`src/rtl/gate_preact_acc.sv`:
```
// -----------------------------------------------------------------------------
// gate_preact_acc
//
// Builds one LSTM gate pre-activation per input vector. Weight x activation
// beats are multiplied at full precision, accumulated, offset by the bias, and
// then rounded and saturated into the (1,5,12) format that tanh_in expects.
// The block has no stalls and no backpressure: one beat per cycle at most, and
// one 18-bit result word per vector.
//
// Ports
//   clk        single clock, everything on posedge
//   rst        synchronous active-high reset
//   in_valid   beat qualifier for x_in / w_in
//   in_last    final beat of the vector (ignored when in_valid is low)
//   x_in       signed activation, (1,5,12)
//   w_in       signed weight, (1,0,17)
//   bias_in    signed bias, (1,5,12); only sampled on the in_last beat
//   out_valid  one-cycle pulse per completed vector
//   out_data   signed pre-activation, (1,5,12); holds between pulses
//   out_sat    1 = out_data was clipped; qualified by out_valid
//   len_err    sticky: some vector ran past MAX_LEN beats; cleared by rst only
//
// Pipeline (edge E samples the last beat, out_valid is high after E+4)
//   S0  input registers                       (E)
//   S1  36-bit product, (2,5,29)              (E+1)
//   S2  accumulator, ACC_W bits, 29 frac bits (E+2)
//   S3a bias add + round to 12 frac bits      (E+3)
//   S3b saturate and drive outputs            (E+4)
// -----------------------------------------------------------------------------
module gate_preact_acc #(
    parameter int ACC_W   = 48,
    parameter int MAX_LEN = 1024
) (
    input  logic        clk,
    input  logic        rst,
    input  logic        in_valid,
    input  logic        in_last,
    input  logic [17:0] x_in,
    input  logic [17:0] w_in,
    input  logic [17:0] bias_in,
    output logic        out_valid,
    output logic [17:0] out_data,
    output logic        out_sat,
    output logic        len_err
);

    // The beat counter saturates at MAX_LEN, so it only needs to reach that value.
    localparam int CNT_W = $clog2(MAX_LEN + 1);
    // Width of the rounded sum once the 17 extra fractional bits are dropped.
    localparam int Q_W   = ACC_W - 16;

    // ---------------------------------------------------------------- S0
    logic             s0_valid_q, s0_valid_d;
    logic             s0_last_q,  s0_last_d;
    logic [17:0]      s0_x_q,     s0_x_d;
    logic [17:0]      s0_w_q,     s0_w_d;
    logic [17:0]      s0_bias_q,  s0_bias_d;
    logic [CNT_W-1:0] cnt_q,      cnt_d;
    logic             len_err_q,  len_err_d;

    // ---------------------------------------------------------------- S1
    logic             s1_valid_q, s1_valid_d;
    logic             s1_last_q,  s1_last_d;
    logic [35:0]      s1_prod_q,  s1_prod_d;
    logic [17:0]      s1_bias_q,  s1_bias_d;

    // ---------------------------------------------------------------- S2
    logic [ACC_W-1:0] acc_q,      acc_d;
    logic             fresh_q,    fresh_d;
    logic             s2_done_q,  s2_done_d;
    logic [17:0]      s2_bias_q,  s2_bias_d;

    // ---------------------------------------------------------------- S3a
    logic             s3_valid_q, s3_valid_d;
    logic [Q_W-1:0]   s3_q_q,     s3_q_d;

    // ---------------------------------------------------------------- S3b
    logic             out_valid_q, out_valid_d;
    logic [17:0]      out_data_q,  out_data_d;
    logic             out_sat_q,   out_sat_d;

    // ---------------------------------------------------------------- S0 logic
    always_comb begin
        s0_valid_d = in_valid;
        // in_last only means something on a valid beat.
        s0_last_d  = in_valid & in_last;
        s0_x_d     = s0_x_q;
        s0_w_d     = s0_w_q;
        s0_bias_d  = s0_bias_q;
        cnt_d      = cnt_q;
        len_err_d  = len_err_q;

        if (in_valid) begin
            s0_x_d    = x_in;
            s0_w_d    = w_in;
            s0_bias_d = bias_in;
            // cnt_q is the number of beats already seen in this vector, so a
            // beat arriving with cnt_q == MAX_LEN is beat number MAX_LEN+1.
            if (cnt_q == CNT_W'(MAX_LEN)) begin
                len_err_d = 1'b1;
            end
            if (in_last) begin
                cnt_d = '0;
            end else if (cnt_q != CNT_W'(MAX_LEN)) begin
                cnt_d = cnt_q + CNT_W'(1);
            end
        end
    end

    // ---------------------------------------------------------------- S1 logic
    // Both operands are sign-extended to 36 bits; the low 36 bits of the
    // unsigned product are then the exact two's-complement product, which
    // always fits since |x*w| <= 2^34.
    logic [35:0] x_ext, w_ext;

    always_comb begin
        x_ext      = {{18{s0_x_q[17]}}, s0_x_q};
        w_ext      = {{18{s0_w_q[17]}}, s0_w_q};
        s1_valid_d = s0_valid_q;
        s1_last_d  = s0_last_q;
        s1_prod_d  = s1_prod_q;
        s1_bias_d  = s1_bias_q;
        if (s0_valid_q) begin
            s1_prod_d = x_ext * w_ext;
            s1_bias_d = s0_bias_q;
        end
    end

    // ---------------------------------------------------------------- S2 logic
    // fresh marks that the next valid beat opens a new vector, so a first beat
    // right behind a last beat restarts from zero without needing a bubble.
    // The completed sum stays in acc_q for exactly one cycle, which is when
    // S3a picks it up.
    logic [ACC_W-1:0] acc_base;

    always_comb begin
        acc_base  = fresh_q ? '0 : acc_q;
        acc_d     = acc_q;
        fresh_d   = fresh_q;
        s2_done_d = s1_valid_q & s1_last_q;
        s2_bias_d = s2_bias_q;
        if (s1_valid_q) begin
            // Wraps modulo 2^ACC_W on overlong vectors; len_err flags that case.
            acc_d   = acc_base + {{(ACC_W-36){s1_prod_q[35]}}, s1_prod_q};
            fresh_d = s1_last_q;
            if (s1_last_q) begin
                s2_bias_d = s1_bias_q;
            end
        end
    end

    // ---------------------------------------------------------------- S3a logic
    // Target: q = (acc + (bias << 17) + 2^16) >>> 17.
    // The bias term has no bits below 17, so it can be added after the shift,
    // and adding 2^16 before the shift is the same as adding acc[16] after it.
    // This keeps the adder at ACC_W-16 bits with an identical result.
    logic [Q_W-1:0] acc_hi;
    logic [Q_W-1:0] bias_ext;
    logic [Q_W-1:0] round_bit;

    always_comb begin
        acc_hi     = {acc_q[ACC_W-1], acc_q[ACC_W-1:17]};
        bias_ext   = {{(Q_W-18){s2_bias_q[17]}}, s2_bias_q};
        round_bit  = {{(Q_W-1){1'b0}}, acc_q[16]};
        s3_valid_d = s2_done_q;
        s3_q_d     = s3_q_q;
        if (s2_done_q) begin
            s3_q_d = acc_hi + bias_ext + round_bit;
        end
    end

    // ---------------------------------------------------------------- S3b logic
    // The rounded value fits in 18 bits exactly when every bit from 17 up is a
    // copy of the sign; otherwise the sign picks which rail to clip to.
    logic q_fits;

    always_comb begin
        q_fits      = (&s3_q_q[Q_W-1:17]) | ~(|s3_q_q[Q_W-1:17]);
        out_valid_d = s3_valid_q;
        out_data_d  = out_data_q;
        out_sat_d   = out_sat_q;
        if (s3_valid_q) begin
            if (q_fits) begin
                out_data_d = s3_q_q[17:0];
                out_sat_d  = 1'b0;
            end else if (s3_q_q[Q_W-1]) begin
                out_data_d = 18'h20000;
                out_sat_d  = 1'b1;
            end else begin
                out_data_d = 18'h1FFFF;
                out_sat_d  = 1'b1;
            end
        end
    end

    // ---------------------------------------------------------------- registers
    always_ff @(posedge clk) begin
        if (rst) begin
            s0_valid_q  <= 1'b0;
            s0_last_q   <= 1'b0;
            s0_x_q      <= '0;
            s0_w_q      <= '0;
            s0_bias_q   <= '0;
            cnt_q       <= '0;
            len_err_q   <= 1'b0;
            s1_valid_q  <= 1'b0;
            s1_last_q   <= 1'b0;
            s1_prod_q   <= '0;
            s1_bias_q   <= '0;
            acc_q       <= '0;
            fresh_q     <= 1'b1;
            s2_done_q   <= 1'b0;
            s2_bias_q   <= '0;
            s3_valid_q  <= 1'b0;
            s3_q_q      <= '0;
            out_valid_q <= 1'b0;
            out_data_q  <= '0;
            out_sat_q   <= 1'b0;
        end else begin
            s0_valid_q  <= s0_valid_d;
            s0_last_q   <= s0_last_d;
            s0_x_q      <= s0_x_d;
            s0_w_q      <= s0_w_d;
            s0_bias_q   <= s0_bias_d;
            cnt_q       <= cnt_d;
            len_err_q   <= len_err_d;
            s1_valid_q  <= s1_valid_d;
            s1_last_q   <= s1_last_d;
            s1_prod_q   <= s1_prod_d;
            s1_bias_q   <= s1_bias_d;
            acc_q       <= acc_d;
            fresh_q     <= fresh_d;
            s2_done_q   <= s2_done_d;
            s2_bias_q   <= s2_bias_d;
            s3_valid_q  <= s3_valid_d;
            s3_q_q      <= s3_q_d;
            out_valid_q <= out_valid_d;
            out_data_q  <= out_data_d;
            out_sat_q   <= out_sat_d;
        end
    end

    assign out_valid = out_valid_q;
    assign out_data  = out_data_q;
    assign out_sat   = out_sat_q;
    assign len_err   = len_err_q;

endmodule

```
`config.mk`:
```
export PLATFORM = ihp-sg13g2
export DESIGN_NAME = gate_preact_acc
export DESIGN_NICKNAME = d
export VERILOG_FILES = /design/src/rtl/gate_preact_acc.sv
export SDC_FILE = /design/constraint.sdc
export NUM_CORES = 2
export LEC_CHECK = 0
export ABC_CLOCK_PERIOD_IN_PS = 7600
export BUFFER_PORTS_ARGS = -buffer_cell sg13g2_buf_1
export CAP_MARGIN = 20
export CORE_MARGIN = 18
export CORE_UTILIZATION = 45
export DETAILED_ROUTE_END_ITERATION = 6
export PLACE_DENSITY = 0.63
export SYNTH_ARGS = -nofsm -noshare
export SYNTH_HDL_FRONTEND = slang
export SYNTH_SLANG_ARGS = --single-unit
```
`constraint.sdc`:
```
create_clock -name clk -period 7.6 [get_ports clk]
set_clock_uncertainty 0.05 [all_clocks]
set_input_delay 0.38 -clock clk [delete_from_list [all_inputs] [get_ports clk]]
set_output_delay 0.38 -clock clk [all_outputs]
set_load 0.01 [all_outputs]
```
=== After elaboration in Yosys (flattened, before gate mapping) ===
Index checks and enable logic that the tools add are counted.

* Memory bits (writable): 0
* Memories: 0
* Bits in latches: 0
* Register bits after elaboration: 245
* Bits in read-only memories: 0
* Logic and storage cells: 43
* Output and inout port bits: 21

* Equal/unequal tests: 2
* Multiply operators: 1
* $add $sub $neg: 4
* Magnitude comparators: 0
* Shift-type cells: 0
* Reductions and logical operators: 6
* Bitwise operators: 4
* Divide/modulo/power cells: 0
* Muxes and demuxes: 6

{| class="wikitable"
|+ Operators by type and width
! kind !! number
|-
| 48-bit adder || 1
|-
| 48-bit 2-to-1 mux || 1
|-
| 18-bit by 18-bit multiplier with 36-bit output || 1
|-
| 18-bit 2-to-1 mux || 2
|-
| 31-bit by 18-bit adder with 32-bit output || 1
|-
| 32-bit by 1-bit adder with 32-bit output || 1
|-
| 11-bit 2-to-1 mux || 2
|-
| 15-bit AND reduction || 1
|-
| 15-bit OR reduction || 1
|-
| 11-bit by 1-bit adder with 11-bit output (second input constant) || 1
|-
| 11-bit equality test (second input constant) || 1
|-
| 11-bit != test (second input constant) || 1
|-
| 2-bit AND reduction || 3
|-
| 1-bit AND || 2
|-
| 2-bit nonzero test || 1
|-
| 1-bit 2-to-1 mux || 1
|-
| 1-bit NOT || 1
|-
| 1-bit bitwise OR || 1
|}

=== Logic depth before layout (Yosys ltp) ===
* Word-level depth: 4
* Depth in mapped cells: 37
* Gate-level depth less buffers: 27

=== Worst setup path after synthesis ===
OpenSTA, ideal clock, no wires.

* Kind: register to register
* Start point: register s0_x_q[8]
* End point: register s1_prod_q[35]
* Data required time: 7.424 ns
* Setup slack: 3.574 ns
* Period minus slack after synthesis: 4.026 ns
* Arrival: 3.850 ns
* Cell stages (with the launch flop): 35
* Path through: dfrbpq_1 buf_4 buf_8 nand4_1 o21ai_1 nand2_1 a21o_1 buf_1 or3_1 a21oi_1 or3_1 buf_1 and2_1 buf_1 mux2_1 buf_2 a221oi_1 nand4_1 xnor2_1 xor2_1 nand4_1 o21ai_1 buf_4 a21oi_2 o21ai_1 a221oi_1 o21ai_1 a21oi_1 o21ai_1 nand3_1 buf_2 o21ai_1 and3_1 o21ai_1 a21oi_1

* Word-level cells in the longest chain between the ends: 1

{| class="wikitable"
|+ RTL lines
! element !! RTL line !! RTL
|-
| start, declared || 55 || <nowiki>logic [17:0] s0_x_q, s0_x_d;</nowiki>
|-
| start signal, assigned || 201 || <nowiki>s0_x_q <= '0;</nowiki>
|-
| start signal, assigned || 222 || <nowiki>s0_x_q <= s0_x_d;</nowiki>
|-
| 18-bit by 18-bit multiplier with 36-bit output || 124 || <nowiki>s1_prod_d = x_ext * w_ext;</nowiki>
|-
| end signal, assigned || 229 || <nowiki>s1_prod_q <= s1_prod_d;</nowiki>
|-
| end, declared || 64 || <nowiki>logic [35:0] s1_prod_q, s1_prod_d;</nowiki>
|}

No other way between the ends.
A chain may end at the register's enable or synchronous reset.

=== Worst setup path after layout ===
* Start point: register s0_x_q[2]
* End point: register s1_prod_q[35]

Same word-level chain as after synthesis.

==> results.yml <==
setup_path:
  path_class: "reg2reg"
  worst_path_largest_cell_delay_ns: 0.33
  crit_buf_inv: 4
  critPathCaptureType: "flop"
  crit_top_cell: "o21ai_1"
  cp_max_fo: 8
  crit_family: "compound AO/OA/AOI/OAI gates"
  start_kind: "flop"
  crit_path_top_delay_cell: "o21ai_1"
  required_ns: 7.70
  critical_path_arrival_ns: 5.53
grt:
  grt-ovfl-total: 0
  gr-usage-metal4_pct: 0.128
  grt_pass1_vias: 29443
  groute.layer.metal3.usage_pct: 15.6
  use_metal2_pct: 21.9
  track_usage_pct: 9.27
  grt_max_degree: 9
  grt_busiest_layer: "Metal2"
  antenna_found_initial: 0
  grt_pass1_wl_mm: 179
finish:
  nFillCells: 8082
  final_common_cell: "nand2_1"
  num-nets-final: 5055
  diodes: 0
  mostFrequentLayoutCells: "717 x nand2_1, 544 x xnor2_1, 455 x o21ai_1"
  seq_area_um2: 12000
  area_delta_synth_final_pct: 2.37
  layout-drive-gt1-share_pct: 1.20
  multi_input_area_um2: 39200
synthesis:
  netlist_area_um2: 57300
  synthDistinctLibCells: 38
  yosysTopAreaCell: "dfrbpq_1"
  synth.area.top_cells: "dfrbpq_1 21%, xnor2_1 14%, nand2_1 9.1%"
  syn_avg_cell_area_um2: 11.9
  ys_seq_elements: 245
  synth-warning-count: 1
  netlist.area_leader.share_pct: 20.9
  syn_inst: 4818
  ys_seq_area_share_pct: 20.9
  yosys_most_used_dff: "dfrbpq_1"
floorplan:
  initial_utilization_pct: 45.3
  die_area_um2: 154000
  num_rows: 94
  tap_cells: 0
  core_um2: 127000
  die_w_um: 393
  io_pins: 79
  fp.dieH_um: 393
sta:
  fin_crit_sh_pct: 71.5
  final-setup-viol-count: 0
  clock.fmax_ghz: 0.184
  drv_fanout: 0
  layout_min_cycle_time_ns: 5.43
  drv_slew: 0
  hold_viol_final: 0
  tightest_slew_ns: 0.475
  rsz0062_at_grt: "false"
  finalSetupTns_ns: 0
  relSlewSlack_pct: 81.1
drt:
  route.detailed.drc: 0
  dr.pass1.iters: 4
  via_per_inst: 6.04
  drtAntennaViolNets: 0
  vias: 30182
  avgRoutedWirePerCell_um: 22.4
  finalWirelength_mm: 112
  dr.first_iter.drc_count: 1420
status:
  outcome: "completed"
clock_tree:
  postCtsResizedCells: 0
  clk_latency_ns: 0.28
  hold_buffers: 0
  clkTransAtPathRegs_ns: 0.02
  cts_tree: "built"
  clk_path_buf_depth: 3
  cts_buffers: 40
  cts_setup_buffers: 0
  cts_root_buf: "buf_16"
  clock-sinks: 245
  cts_max_level: 3
place:
  io_buffers: 78
  place_hpwl_mm: 91.9
  routabilityCongestion: 0.491
power:
  p_leak_nw: 4400
  p_per_area_nw_per_um2: 65.7
  peakVddDrop_v: 0.00388
  power.total_mw: 3.86
worst_hold_path:
  worstHoldPathType: "reg2reg"
flow_run:
  drv_cap: 0
-- worst register-to-register path, delay by kind of cell (launching register included) --
| family | cells | stage delay, ns |
|---|---|---|
| simple gates | 4 | 0.56 |
| flops | 1 | 0.26 |
| xor+xnor | 4 | 0.79 |
| compound gates | 19 | 2.88 |
| buf+inv | 4 | 0.80 |
-- cell usage after synthesis (all sizes together), types with 82 or more instances --
master    n
nand2   721
xnor2   544
buf     535
o21ai   455
a21oi   444
nor2    395
dfrbpq  245
xor2    182
a22oi   152
nand2b  138
inv     122
and2    110
a21o    107
nand3   105
nor2b    99
or2      98
nand4    93
nor3     82
-- final cells by class --
cell class / instances / area share, %
Tie cell: 245 / 3.03
Multi-Input combinational cell: 3915 / 66.9
Clock buffer: 41 / 3.17
Sequential cell: 245 / 20.5
Clock inverter: 2 / 0.0217
Inverter: 122 / 1.14
Timing Repair Buffer: 428 / 5.30
-- path summary, 6_finish.rpt --
| path | cells past startpoint | start | slack, ns | end |
|---|---|---|---|---|
| worst min register to register | 1 | s0_last_q$_SDFF_PP0_ | 0.22 | s1_last_q$_SDFF_PP0_ |
| worst max register to register | 31 | s0_x_q[2]$_SDFFE_PP0P_ | 2.17 | s1_prod_q[35]$_SDFFE_PP0P_ |
| worst max-delay path | 31 | s0_x_q[2]$_SDFFE_PP0P_ | 2.17 | s1_prod_q[35]$_SDFFE_PP0P_ |
| worst min-delay path | 1 | s0_last_q$_SDFF_PP0_ | 0.22 | s1_last_q$_SDFF_PP0_ |
-- layer usage --
metal	up-vias	part of all wire (%)	wire length (um)
Metal1	16264	-	-
Metal3	530	46	51200
Metal2	13384	51	57300
Metal4	4	3.2	3550
Metal5	-	0.0027	3
-- per-stage QoR --
| stage | cell area (um2) | hold slack [ns] | setup WS, ns | utilization (%) | cells |
|---|---|---|---|---|---|
| floorplan | 59100 | 0.196 | 3.57 | - | 5062 |
| global placement | 56800 | 0.212 | 2.23 | 44.9 | 4955 |
| detailed placement | 56800 | 0.210 | 2.09 | 44.9 | 4955 |
| CTS | 58700 | 0.148 | 2.09 | 46.4 | 4998 |
| global route | 58700 | 0.131 | 1.61 | 46.4 | 4998 |
| finish | 58700 | 0.217 | 2.17 | 46.4 | 4998 |
-- power by group --
part,switching [mW],internal [mW]
sequential,0.0351,1.80
combinational,0.496,0.310
clock,0.427,0.786
-- cell families after synthesis --
kind of cell,synth area share [%]
muxes,0.760
and+or+nand+nor,28.7
xor gates and xnor gates,18.4
buffers and inverters,10.6
AOI/OAI and AO/OA,20.6
other,0.0127
DFF,20.9
-- flip-flops by register name, indices dropped and copies added, names as in the netlist, 11 cells and up --
name and cells:
acc_q 48, cnt_q 11, out_data 18, s0_bias_q 18, s0_w_q 18, s0_x_q 18, s1_bias_q 18, s1_prod_q 36
s2_bias_q 18, s3_q_q 32
Note: power is estimated with default switching activity, not from simulation.
